==> src/rtl/mem_port_arbiter.sv <==
// -----------------------------------------------------------------------------
// mem_port_arbiter
//
// Shares the single-port unified instruction/data memory of the multi-cycle
// MIPS core between the CPU control path and the program loader / debug port.
// Each access is granted in IDLE, held on the memory for a fixed wait-state
// window (ACCESS), and finished with a one-cycle done pulse (DONE).
//
// Optional feature macro: MEM_ARB_ROUND_ROBIN_EN
//   defined   : ties go to the requester that was not granted last time
//   undefined : fixed priority, the CPU always wins ties
//
// Parameters
//   AW          address width
//   DW          data width
//   WAIT_CYCLES cycles the memory strobe is held per access (>= 1)
//
// Ports
//   i_clk                  system clock, rising edge
//   i_rst                  synchronous active-high reset
//   i_cpu_req/we/addr/wdata CPU request, held high until o_cpu_done
//   o_cpu_rdata, o_cpu_done CPU registered read data and completion pulse
//   i_ldr_req/we/addr/wdata loader request, held high until o_ldr_done
//   o_ldr_rdata, o_ldr_done loader registered read data and completion pulse
//   o_mem_addr, o_mem_wdata memory address / write data (stable during ACCESS)
//   o_mem_re, o_mem_we      memory read / write strobes
//   i_mem_rdata             memory read data, valid on the last ACCESS cycle
//   o_busy                  high in ACCESS and DONE
// -----------------------------------------------------------------------------
module mem_port_arbiter #(
  parameter int AW          = 32,
  parameter int DW          = 32,
  parameter int WAIT_CYCLES = 2
) (
  input  logic          i_clk,
  input  logic          i_rst,
  input  logic          i_cpu_req,
  input  logic          i_cpu_we,
  input  logic [AW-1:0] i_cpu_addr,
  input  logic [DW-1:0] i_cpu_wdata,
  output logic [DW-1:0] o_cpu_rdata,
  output logic          o_cpu_done,
  input  logic          i_ldr_req,
  input  logic          i_ldr_we,
  input  logic [AW-1:0] i_ldr_addr,
  input  logic [DW-1:0] i_ldr_wdata,
  output logic [DW-1:0] o_ldr_rdata,
  output logic          o_ldr_done,
  output logic [AW-1:0] o_mem_addr,
  output logic [DW-1:0] o_mem_wdata,
  output logic          o_mem_re,
  output logic          o_mem_we,
  input  logic [DW-1:0] i_mem_rdata,
  output logic          o_busy
);

  localparam int CW = $clog2(WAIT_CYCLES + 1);

  typedef enum logic [1:0] {S_IDLE, S_ACCESS, S_DONE} state_t;
  typedef enum logic {OWN_CPU = 1'b0, OWN_LDR = 1'b1} owner_t;

  state_t          r_state;
  owner_t          r_owner;
  logic            r_we;
  logic [CW-1:0]   r_cnt;
  logic [AW-1:0]   r_mem_addr;
  logic [DW-1:0]   r_mem_wdata;
  logic            r_mem_re;
  logic            r_mem_we;
  logic [DW-1:0]   r_cpu_rdata;
  logic [DW-1:0]   r_ldr_rdata;
  logic            r_cpu_done;
  logic            r_ldr_done;
  logic            r_busy;
`ifdef MEM_ARB_ROUND_ROBIN_EN
  owner_t          r_last_owner;
`endif

  owner_t          w_grant;
  logic            w_any_req;
  logic            w_sel_we;
  logic [AW-1:0]   w_sel_addr;
  logic [DW-1:0]   w_sel_wdata;

  assign w_any_req = i_cpu_req | i_ldr_req;

  // Grant selection. A lone requester always wins; only ties depend on policy.
  always_comb begin
    // NOTE: every always_comb output gets a default first so no path can
    // leave it unassigned and infer a latch.
    w_grant = OWN_CPU;
`ifdef MEM_ARB_ROUND_ROBIN_EN
    if (i_cpu_req && i_ldr_req) begin
      w_grant = (r_last_owner == OWN_CPU) ? OWN_LDR : OWN_CPU;
    end else if (i_ldr_req) begin
      w_grant = OWN_LDR;
    end
`else
    if (!i_cpu_req && i_ldr_req) begin
      w_grant = OWN_LDR;
    end
`endif
  end

  always_comb begin
    w_sel_we    = i_cpu_we;
    w_sel_addr  = i_cpu_addr;
    w_sel_wdata = i_cpu_wdata;
    if (w_grant == OWN_LDR) begin
      w_sel_we    = i_ldr_we;
      w_sel_addr  = i_ldr_addr;
      w_sel_wdata = i_ldr_wdata;
    end
  end

  // NOTE: all state below uses non-blocking assignments so every register
  // updates from the values present before the clock edge.
  always_ff @(posedge i_clk) begin
    if (i_rst) begin
      r_state     <= S_IDLE;
      r_owner     <= OWN_CPU;
      r_we        <= 1'b0;
      r_cnt       <= '0;
      r_mem_addr  <= '0;
      r_mem_wdata <= '0;
      r_mem_re    <= 1'b0;
      r_mem_we    <= 1'b0;
      r_cpu_rdata <= '0;
      r_ldr_rdata <= '0;
      r_cpu_done  <= 1'b0;
      r_ldr_done  <= 1'b0;
      r_busy      <= 1'b0;
`ifdef MEM_ARB_ROUND_ROBIN_EN
      r_last_owner <= OWN_LDR;
`endif
    end else begin
      r_cpu_done <= 1'b0;
      r_ldr_done <= 1'b0;
      case (r_state)
        S_IDLE: begin
          if (w_any_req) begin
            // Everything the access needs is latched here; requester inputs
            // are ignored until the FSM is back in IDLE.
            r_owner     <= w_grant;
            r_we        <= w_sel_we;
            r_mem_addr  <= w_sel_addr;
            r_mem_wdata <= w_sel_wdata;
            r_mem_re    <= ~w_sel_we;
            r_mem_we    <= w_sel_we;
            r_cnt       <= CW'(WAIT_CYCLES - 1);
            r_busy      <= 1'b1;
            r_state     <= S_ACCESS;
`ifdef MEM_ARB_ROUND_ROBIN_EN
            r_last_owner <= w_grant;
`endif
          end
        end
        S_ACCESS: begin
          if (r_cnt == '0) begin
            // Last wait-state cycle: memory data is valid now.
            if (!r_we) begin
              if (r_owner == OWN_LDR) r_ldr_rdata <= i_mem_rdata;
              else                    r_cpu_rdata <= i_mem_rdata;
            end
            r_mem_re   <= 1'b0;
            r_mem_we   <= 1'b0;
            r_cpu_done <= (r_owner == OWN_CPU);
            r_ldr_done <= (r_owner == OWN_LDR);
            r_state    <= S_DONE;
          end else begin
            r_cnt <= r_cnt - CW'(1);
          end
        end
        S_DONE: begin
          r_busy  <= 1'b0;
          r_state <= S_IDLE;
        end
        default: r_state <= S_IDLE;
      endcase
    end
  end

  assign o_mem_addr  = r_mem_addr;
  assign o_mem_wdata = r_mem_wdata;
  assign o_mem_re    = r_mem_re;
  assign o_mem_we    = r_mem_we;
  assign o_cpu_rdata = r_cpu_rdata;
  assign o_ldr_rdata = r_ldr_rdata;
  assign o_cpu_done  = r_cpu_done;
  assign o_ldr_done  = r_ldr_done;
  assign o_busy      = r_busy;

endmodule

==> config.mk <==
export PLATFORM = ihp-sg13g2
export DESIGN_NAME = mem_port_arbiter
export DESIGN_NICKNAME = d
export VERILOG_FILES = /design/src/rtl/mem_port_arbiter.sv
export SDC_FILE = /design/constraint.sdc
export NUM_CORES = 1
export LEC_CHECK = 0
export BUFFER_PORTS_ARGS = -buffer_cell sg13g2_buf_2
export CORE_UTILIZATION = 29
export DETAILED_ROUTE_END_ITERATION = 12
export GPL_ROUTABILITY_DRIVEN = 1
export GPL_TIMING_DRIVEN = 1
export PLACE_DENSITY = 0.51
export SYNTH_ARGS = -nofsm -noshare
export SYNTH_HDL_FRONTEND = slang
export SYNTH_SLANG_ARGS = --single-unit
==> constraint.sdc <==
create_clock -name i_clk -period 0.88 [get_ports i_clk]
set_input_delay 0.132 -clock i_clk [delete_from_list [all_inputs] [get_ports i_clk]]
set_output_delay 0.132 -clock i_clk [all_outputs]
set_load 0.01 [all_outputs]
* Word-level counts from Yosys, hierarchy flattened
Index checks and enable logic that the tools add are counted.
Cells by class: add/sub/neg operators 1, multipliers 0, divide/modulo/power cells 0, order comparisons 0, equal/unequal tests 5, shift-type cells 0, muxes and demuxes 16, bitwise operators 6, reductions and logical operators 14
Operators with widths (number):
- $mux W32 | 2
- $pmux W2 S2 | 2
- $reduce_and A4 Y1 | 2
- $mux W1 | 6
- $mux W2 | 3
- $ne A2 B2 Y1 const B | 3
- $pmux W1 S2 | 3
- $reduce_and A2 Y1 | 3
- $reduce_and A3 Y1 | 2
- $not A1 Y1 | 5
- $logic_not A2 Y1 | 2
- $reduce_bool A2 Y1 | 2
- $reduce_or A3 Y1 | 1
- $eq A2 B1 Y1 const B | 1
- $eq A2 B2 Y1 const B | 1
- $sub A2 B1 Y2 const B | 1
- $logic_and A1 B1 Y1 | 1
- $logic_not A1 Y1 | 1
- $or A1 B1 Y1 | 1
Storage, ports and cells: register bits after elaboration 139, bits in latches 0, memory bits (writable) 0, memory bits (read-only) 0, input port bits 166, output and inout bits 133, word-level logic and storage cells 55, memories 0

* Logic depth before layout (Yosys ltp)
Gate-level depths: netlist of run 1.
depth in word-level cells 7, gate-level depth with buffers 7, depth with buffers taken out 4

* Worst setup path after synthesis of run 1
Ideal clock, no wire load.
path kind reg-to-reg, start reg r_state[0], end reg r_ldr_rdata[10] (netlist: o_ldr_rdata[10]), setup time 128 ps, arrival 801 ps, data required time 752 ps, path slack -49 ps, stages on the path, launching flop included 7, path buffers 2, period minus slack after synthesis 929 ps, cell sequence dfrbpq_1 -> nor2b_2 -> and4_1 -> buf_8 -> buf_16 -> nand2_2 -> a21oi_2
On the way: longest elaborated chain between the ends 2
Ends and longest elaborated chain:
- start, declared | RTL line 62 | state_t r_state;
- start signal, assigned | RTL line 120 | r_state <= S_IDLE;
- start signal, assigned | RTL line 152 | r_state <= S_ACCESS;
- start signal, assigned | RTL line 169 | r_state <= S_DONE;
- $eq A2 B1 Y1 | RTL line 139 | case (r_state)
- $reduce_and A4 Y1 (no source line)
- end signal, assigned | RTL line 162 | if (r_owner == OWN_LDR) r_ldr_rdata <= i_mem_rdata;
- end, declared | RTL line 71 | logic [DW-1:0] r_ldr_rdata;
Every way passes these cells. A chain may end at the register's enable or synchronous reset.

* Worst setup path after layout of run 1
start reg r_state[0], end reg r_ldr_rdata[7] (netlist: o_ldr_rdata[7])
Same word-level chain as after synthesis.

==> impl_metrics.ini, run 1 <==
[cells_and_area]
n_antenna_cell = 0
final_common_cell = sg13g2_buf_2
drive_above_1_share_pct = 45.3
final_instance_area_um2 = 22400
most-common-layout-cells = 324 x sg13g2_buf_2, 158 x sg13g2_dlygate4sd3_1, 139 x sg13g2_tiehi
number_of_nets_in_the_layout = 1577
layout-area-overhead-vs-synth_pct = 83.2
nFillCells = 2317

[outcome]
status = finished, violations left
failed_checks = fanout limit, setup timing

[power_and_ir_drop]
leakage_nw = 1430
p_per_area_nw_per_um2 = 909
max-vdd-ir-drop_uv = 36800

[placed_design]
place_worst_setup_slack_ps = -162
place_hpwl_um = 27400
final_weighted_congestion_of_routability_driven_global_placement = 0.595
io_buffers = 298
area_of_placed_instances_um2 = 16800

[timing]
finalClockSkew_ps = 11.7
max_transition_viols_final = 0
finalCritPeriodShare_pct = 110
finalSetupViolations = 113
max_freq_ghz = 1.04
rsz0062_at_grt = yes
timing_hold_violations_final = 0
period_needed_ps = 965
fanout_violations = 1
setup_ws_ps = -85.4
timing.slew.headroom_pct = 92.1
timing_worst_slew_pin_value_ps = 198

[synthesis]
synth_top_area_cell = sg13g2_dfrbpq_1
synth-seq-cells = 139
post_synth_instance_area_um2 = 12300
synth_area_per_cell_um2 = 17.7
synth_cells = 693
synth.area.top_cells = sg13g2_dfrbpq_1 56%, sg13g2_nand2_1 9.7%, sg13g2_a21oi_1 7.7%
synth_warnings = 1
synth_sequential_area_ratio_pct = 55.6
synth_cell_type_count = 29
fraction_of_synthesized_cell_area_taken_by_the_top_area_cell_type_pct = 55.6

[setup_path]
critical_path_peak_fanout = 8
critPathArrivalTime_ps = 1210
depth_of_the_worst_register_to_register_path = 6
timing_worst_setup_path_type = register to register
worst_setup_path_end_kind = register
reg_to_reg_end = o_ldr_rdata[7]$_SDFFE_PP0P_
crit_path_start_kind = register
worst_ep_required_time_ps = 1120
setup.reg_to_reg.worst_slack_ps = -90
crit-reg2reg-launch = r_state[0]$_SDFFE_PP0P_

[floorplan]
die-width_um = 241
top_level_pins = 299
n_tap_cell = 0
num_rows = 54
die_h_um = 241
area_of_the_core_um2 = 41800
fp.dieArea_um2 = 57900
initial_core_util_pct = 29.3

[clock_network]
cts.clk_slew.worst_paths_ps = 30
clock_path_buffers = 3
cts_inserted_buffers = 49
clock_tree_from_tritoncts = built
cts_root_buf = sg13g2_buf_8
htree_num_levels = 5
insertion_delay_ps = 370
cts_sinks = 139

[drt]
viasPerCell = 5.00
postRouteWirelength_um = 37100
drtPass1Iterations = 4
dr_total_vias = 7100
ant_nets = 0
routedWlPerCell_um = 26.1
drt_iter0_markers = 336
drc_viols = 0

[global_routing]
gr-total-overflow = 0
gr-usage-all-layers_pct = 8.31
global_route_wire_length_before_repair_um = 54600
vias_in_the_first_global_route = 7754
antenna_violations_before_repair = 0
grt_max_degree = 17

[hold_path]
min_path_cells = 4
min-delay-path-class = primary input to register
timing.hold.worst.start = i_ldr_req
holdPathEnd = r_owner$_SDFFE_PP0P_

[job]
cap_violations = 0
==> report_power, final <==
group          internal, mW  total [mW]  switching, mW
logic                  1.90        3.29           1.39
registers              9.20        9.38          0.173
clock network          5.42        7.74           2.32
==> state kept, by name, indices dropped and copies added, names as in the netlist, 2 cells and up <==
register,flops
o_mem_addr,32
o_mem_wdata,32
o_cpu_rdata,32
r_cnt,2
r_state,2
o_ldr_rdata,32
==> synthesized netlist by cell type (all sizes together) <==
| master | instances |
|---|---|
| nand2 | 193 |
| dfrbpq | 139 |
| a21oi | 134 |
| inv | 65 |
| a221oi | 63 |
| buf | 61 |
| nor2 | 9 |
| nor2b | 8 |
| nor3 | 4 |
| and2 | 3 |
| nand3 | 3 |
| mux2 | 2 |
| nand2b | 2 |
| and3 | 1 |
| and4 | 1 |
| nand4 | 1 |
| nor4 | 1 |
| o21ai | 1 |
| or2 | 1 |
| tiehi | 1 |
==> metal layers <==
metal,up-vias,global-route usage (%),share of wire [%],wire length [um]
Metal5,-,0,0,0
Metal4,0,0.348,3.4,1260
Metal3,132,12.9,43,15800
Metal2,3202,20.9,54,20000
Metal1,3766,-,-,-
==> repair_timing <==
| action | CTS | global route |
|---|---|---|
| endpoints found under the setup margin | 112 | 134 |
| hold buffers | 155 | 3 |
| endpoints found under the hold margin | 127 | 3 |
| pin swaps | 71 | 76 |
| cloned | 0 | 0 |
| gates resized for setup | 125 | 75 |
| setup buffers | 8 | 6 |
==> how the worst max path moves through the flow <==
stage,from,endpoint,slack [ps],depth (start not counted)
2_1_floorplan,r_state[0]$_SDFFE_PP0P_,o_ldr_rdata[1]$_SDFFE_PP0P_,0.7,6
3_3_place_gp,r_state[0]$_SDFFE_PP0P_,o_ldr_rdata[29]$_SDFFE_PP0P_,-140,6
3_5_place_dp,r_state[0]$_SDFFE_PP0P_,o_ldr_rdata[16]$_SDFFE_PP0P_,-160,6
4_1_cts,r_state[0]$_SDFFE_PP0P_,o_mem_wdata[12]$_SDFFE_PP0P_,-70,6
5_1_grt,r_state[0]$_SDFFE_PP0P_,o_cpu_rdata[25]$_SDFFE_PP0P_,-140,6
6_report,r_state[0]$_SDFFE_PP0P_,o_ldr_rdata[7]$_SDFFE_PP0P_,-90,6
==> worst max-delay path: stages (launching register included) <==
cell,delay [ps]
sg13g2_dfrbpq_2,190
sg13g2_nor2b_2,140
sg13g2_and4_1,190
sg13g2_buf_8,120
sg13g2_buf_16,90
sg13g2_nand2_2,50
sg13g2_a21oi_2,70
==> logic make-up (layout without fill, tap and decap cells) <==
| kind of cell | after synthesis | after routing | synth area share [%] |
|---|---|---|---|
| buffers and inverters | 126 | 715 | 10.3 |
| AO/OA/AOI/OAI | 198 | 198 | 18.8 |
| AND/OR/NAND/NOR | 227 | 227 | 15.0 |
| multiplexers | 2 | 2 | 0.296 |
| other | 1 | 139 | 0.0592 |
| flip-flops | 139 | 139 | 55.6 |
==> layout make-up <==
class,instances,area [um2],share of cell area (%)
Clock buffer,49,1500,6.70
Clock inverter,11,59.9,0.267
Sequential cell,139,6810,30.3
Inverter,65,354,1.58
Multi-Input combinational cell,427,4790,21.3
Tie cell,139,1010,4.49
Timing Repair Buffer,590,7920,35.3
==> stage by stage <==
stage	util, %	instances	hold WS [ps]	total power [mW]	setup TNS, ps
global placement	40.1	1191	282	11.7	-10380
global route	53.6	1420	44.4	21.2	-12000
CTS	52.2	1414	1.56	20.3	-4530
detailed placement	40.1	1191	286	11.7	-12520
finish	53.6	1420	45.1	20.4	-5260
floorplan	-	831	231	10.5	0
Note: power is estimated with default switching activity, not from simulation.
==> run 2: changes to the inputs <==
HOLD_SLACK_MARGIN = 0.1   (was default)
==> run 2 against run 1 <==
Against the previous run: the run still ends with fanout limit, setup timing unresolved; register-to-register slack about the same; non-clock buffer count up 6; clock power about the same; fmax about the same; clock skew about the same; first-iteration DRC count up 3.9%; final area up 0.46%; sequential power about the same; critical path depth unchanged; die area unchanged; flip-flop and latch count unchanged.
==> impl_metrics.ini, run 2 (synthesis gave the netlist of run 1 again) <==
[timing]
finalClockSkew_ps = 11.2
finalCritPeriodShare_pct = 110
rsz0062_at_grt = yes
timing_worst_slew_pin_value_ps = 198
timing.slew.headroom_pct = 92.1
max_transition_viols_final = 0
timing_hold_violations_final = 0
fanout_violations = 1
finalSetupViolations = 113
totalNegativeSetupSlack_ps = -5320
setup_ws_ps = -85.2
max_freq_ghz = 1.04
period_needed_ps = 965

[placed_design]
final_weighted_congestion_of_routability_driven_global_placement = 0.595
place_hpwl_um = 27400
io_buffers = 298
post-place-cells = 1191

[clock_network]
htree_num_levels = 5
clock_path_buffers = 3
clock_tree_from_tritoncts = built
cts.clk_slew.worst_paths_ps = 30
cts_sinks = 139
cts_inserted_buffers = 49
insertion_delay_ps = 370
cts_root_buf = sg13g2_buf_8

[setup_path]
cp_slowest_stage_delay_ps = 190
crit_path_start_kind = register
cell_chain_critical_path = nor2b_2 > and4_1 > buf_8 > buf_16 > nand2_2 > a21oi_2
worst_setup_path_end_kind = register
reg_to_reg_end = o_ldr_rdata[7]$_SDFFE_PP0P_
slowest_stage = sg13g2_dfrbpq_2
crit-reg2reg-launch = r_state[0]$_SDFFE_PP0P_
worst_ep_required_time_ps = 1120
depth_of_the_worst_register_to_register_path = 6
critPathLaunch = r_state[0]$_SDFFE_PP0P_
critPathArrivalTime_ps = 1210
worst_path_dominant_cell_family = simple AND/OR/NAND/NOR gates
worstPathBufferInverterCount = 2
critical_path_peak_fanout = 8
timing_worst_setup_path_type = register to register
setup.reg_to_reg.worst_slack_ps = -90

[drt]
postRouteWirelength_um = 37100
routed.top_layer = Metal4
wl_metal3_um = 15900
ant_nets = 0
viasPerCell = 4.97
metal2_length_um = 20200
dr_total_vias = 7089
drtPass1Iterations = 4
metal4RoutedLength_um = 1080
drt_iter0_markers = 349
routedWlPerCell_um = 26.0
drc_viols = 0

[cells_and_area]
drive_above_1_share_pct = 45.2
fin_util_pct = 53.9
n_antenna_cell = 0
most-common-layout-cells = 324 x sg13g2_buf_2, 164 x sg13g2_dlygate4sd3_1, 139 x sg13g2_tiehi
number_of_nets_in_the_layout = 1583
nFillCells = 2304
final_common_cell = sg13g2_buf_2
final-instance-count-excl-fill = 1426
layout-area-overhead-vs-synth_pct = 84.0

[outcome]
status = finished, violations left
failed_checks = fanout limit, setup timing

[floorplan]
initial_core_util_pct = 29.3
num_rows = 54
top_level_pins = 299
n_tap_cell = 0
fp.dieArea_um2 = 57900
die_h_um = 241
die-width_um = 241
area_of_the_core_um2 = 41800

[global_routing]
vias_in_the_first_global_route = 7786
grt_max_degree = 17
gr-usage-all-layers_pct = 8.34
antenna_violations_before_repair = 0
gr-total-overflow = 0
global_route_wire_length_before_repair_um = 54800

[hold_path]
timing.hold.worst.start = i_rst
min_path_cells = 3
holdPathEnd = o_ldr_rdata[0]$_SDFFE_PP0P_
min-delay-path-class = primary input to register

[power_and_ir_drop]
p_per_area_nw_per_um2 = 906
leakage_nw = 1420
max-vdd-ir-drop_uv = 36800
total_power_mw = 20.4

[job]
cap_violations = 0
==> run 2: worst max path at each step <==
stage | cells after the start | slack (ps) | to
final | 6 | -90 | o_ldr_rdata[7]$_SDFFE_PP0P_
after global routing | 6 | -140 | o_cpu_rdata[25]$_SDFFE_PP0P_
after CTS | 6 | -70 | o_mem_wdata[12]$_SDFFE_PP0P_
after detailed placement | 6 | -160 | o_ldr_rdata[16]$_SDFFE_PP0P_
after global placement | 6 | -140 | o_ldr_rdata[29]$_SDFFE_PP0P_
after floorplan | 6 | 0.7 | o_ldr_rdata[1]$_SDFFE_PP0P_
==> run 2: repair_timing <==
| action | 4_1_cts | 5_1_grt |
|---|---|---|
| hold endpoints to repair | 131 | 0 |
| setup buffers | 8 | 6 |
| hold buffers | 164 | 0 |
| pin swaps | 71 | 76 |
| setup endpoints to repair | 112 | 134 |
| gates resized for setup | 125 | 76 |
==> run 2: per-stage QoR <==
stage / hold slack (ps) / instance area (um2) / setup slack, ps
after floorplan: 231 / 13300 / 0.723
after global placement: 282 / 16800 / -143
after detailed placement: 286 / 16800 / -162
after CTS: 118 / 22000 / -71.6
after global routing: 129 / 22500 / -143
final: 126 / 22500 / -85.2
==> run 2: where the power goes <==
group / internal (mW) / switching (mW)
clock network: 5.42 / 2.32
registers: 9.20 / 0.173
logic: 1.92 / 1.39
==> run 2: cell type report <==
class	count	area (um2)	share of cell area, %
inverters	65	354	1.57
multi-input cells	427	4800	21.3
repair buffers	596	8010	35.5
clock inverters	11	59.9	0.266
clock buffers	49	1500	6.67
flip-flops and latches	139	6810	30.2
tie cells	139	1010	4.47
==> run 2: tightest hold or removal path, delay by kind of cell <==
kind / cells / cell delay (ps)
buffers and inverters: 2 / 300
AOI/OAI and AO/OA: 1 / 30
==> run 2: per-layer routing <==
layer / vias up / global-route usage [%]
Metal4: 0 / 0.318
Metal2: 3205 / 21.0
Metal5: - / 0
Metal1: 3778 / -
Metal3: 106 / 12.9
==> run 3: changes to the inputs <==
PLACE_DENSITY = 0.49   (was 0.51)
clock period = 1.15 ns   (was 0.88 ns; I/O delays follow)
==> run 3 against run 2 <==
Against the previous run: the run ends with fanout limit unresolved; critical path depth up 1; final area down 9.5%; routed wire length down 1.4%; power down 27%; largest power group unchanged; first-iteration DRC count down 9.5%; critical path type is now primary input to register; register-to-register slack better by 180 ps; flip-flop and latch count unchanged; setup slack better by 120 ps; clock power down 23%; die area unchanged; sequential power down 23%.
==> impl_metrics.ini, run 3 (synthesis gave the netlist of run 1 again) <==
[outcome]
status = finished, violations left
failed_checks = fanout limit

[drt]
dr_total_vias = 7147
routedWlPerCell_um = 26.1
drc_viols = 0
drtPass1Iterations = 4
ant_nets = 0
postRouteWirelength_um = 36600
drt_iter0_markers = 316
viasPerCell = 5.09

[floorplan]
die_h_um = 241
num_rows = 54
top_level_pins = 299
die-width_um = 241
initial_core_util_pct = 29.3
fp.dieArea_um2 = 57900
area_of_the_core_um2 = 41800
n_tap_cell = 0

[cells_and_area]
layout.area.seq_um2 = 6810
n_antenna_cell = 0
drive_above_1_share_pct = 32.8
final_common_cell = sg13g2_buf_2
layout-area-overhead-vs-synth_pct = 66.5
most-common-layout-cells = 321 x sg13g2_buf_2, 165 x sg13g2_dlygate4sd3_1, 163 x sg13g2_nand2_1
multi_input_area_um2 = 4180
number_of_nets_in_the_layout = 1561
nFillCells = 2442
final_instance_area_um2 = 20400

[timing]
timing_worst_slew_pin_value_ps = 212
timing_hold_violations_final = 0
totalNegativeSetupSlack_ps = 0
period_needed_ps = 1110
finalSetupViolations = 0
finalCritPeriodShare_pct = 96.7
max_freq_ghz = 0.899
max_transition_viols_final = 0
timing.slew.headroom_pct = 91.6
finalClockSkew_ps = 6.84
fanout_violations = 1

[clock_network]
cts_root_buf = sg13g2_buf_8
htree_num_levels = 5
clock_tree_from_tritoncts = built
insertion_delay_ps = 370
clock_path_buffers = 3
cts_inserted_buffers = 49
cts.clk_slew.worst_paths_ps = 20
cts_sinks = 139

[setup_path]
critical_path_peak_fanout = 7
critPathArrivalTime_ps = 1320
timing_worst_setup_path_type = primary input to register
worst_setup_path_end_kind = register
crit_path_start_kind = primary input
worst_ep_required_time_ps = 1360

[global_routing]
vias_in_the_first_global_route = 7619
antenna_violations_before_repair = 0
gr-usage-all-layers_pct = 8.35
global_route_wire_length_before_repair_um = 54400
grt_max_degree = 17
gr-total-overflow = 0

[power_and_ir_drop]
p_per_area_nw_per_um2 = 735
max-vdd-ir-drop_uv = 12200
leakage_nw = 1500

[placed_design]
final_weighted_congestion_of_routability_driven_global_placement = 0.594
io_buffers = 298
area_of_placed_instances_um2 = 16100
place_hpwl_um = 27700

[job]
cap_violations = 0

[hold_path]
min-delay-path-class = register to register
[run 3: cell types whose count changed in the layout (fill, tap and decap cells not counted), moves of 2 or more]
cell,change
sg13g2_buf_8,-22
sg13g2_buf_16,-27
sg13g2_buf_1,+26
sg13g2_a21oi_2,-69
sg13g2_nor2_2,-2
sg13g2_nand2_1,+61
sg13g2_buf_4,+3
sg13g2_nand2_2,-61
sg13g2_a21oi_1,+69
sg13g2_nor2_1,+2
sg13g2_buf_2,-3
[run 3: path summary, 6_finish.rpt]
path	startpoint	to	slack [ps]	cells past startpoint
worst min register to register	o_cpu_rdata[24]$_SDFFE_PP0P_	o_cpu_rdata[24]$_SDFFE_PP0P_	290	2
worst min-delay path	o_cpu_rdata[24]$_SDFFE_PP0P_	o_cpu_rdata[24]$_SDFFE_PP0P_	290	2
worst max register to register	r_state[0]$_SDFFE_PP0P_	o_mem_wdata[10]$_SDFFE_PP0P_	90	7
worst max-delay path	i_ldr_req	o_mem_addr[11]$_SDFFE_PP0P_	40	7
[run 3: power breakdown]
part	internal, mW	total (mW)	switching, mW
clock	4.15	5.93	1.78
combinational	0.992	1.89	0.899
sequential	7.04	7.18	0.137
total	12.2	15.0	2.81
[run 3: final cells by class]
type,instances,area share [%]
sequential,139,33.4
timing repair buffer,574,31.8
multi-input combinational,427,20.5
clock buffer,49,7.37
tie,139,4.94
inverter,65,1.73
clock inverter,11,0.293
[run 3: stage by stage]
step	hold WS (ps)	instances	total power [mW]	util (%)	setup WS, ps
detailed placement	289	1177	8.75	38.4	71.8
floorplan	272	831	8.02	-	221
global route	306	1404	15.6	48.8	-4.60
finish	291	1404	15.0	48.8	37.9
global placement	283	1177	8.74	38.4	77.0
CTS	295	1402	15.1	48.6	64.0
[run 3: metal layers]
| layer | up-vias | wire length, um | track usage (%) |
|---|---|---|---|
| Metal5 | - | 0 | 0 |
| Metal4 | 0 | 1380 | 0.401 |
| Metal3 | 168 | 16600 | 13.4 |
| Metal2 | 3248 | 18600 | 20.3 |
| Metal1 | 3731 | - | - |
[run 3: critical path, stage by stage]
cell,delay [ps]
sg13g2_dlygate4sd3_1,360
sg13g2_buf_2,100
sg13g2_nor2b_2,150
sg13g2_buf_4,140
sg13g2_buf_2,130
sg13g2_nand2_1,90
sg13g2_a221oi_1,180
[run 3: timing repair]
| action | in CTS | in global routing |
|---|---|---|
| endpoints found under the setup margin | 0 | 13 |
| gates resized for setup | 0 | 10 |
| hold endpoints to repair | 132 | 0 |
| setup buffers | 0 | 2 |
| hold buffers | 165 | 0 |
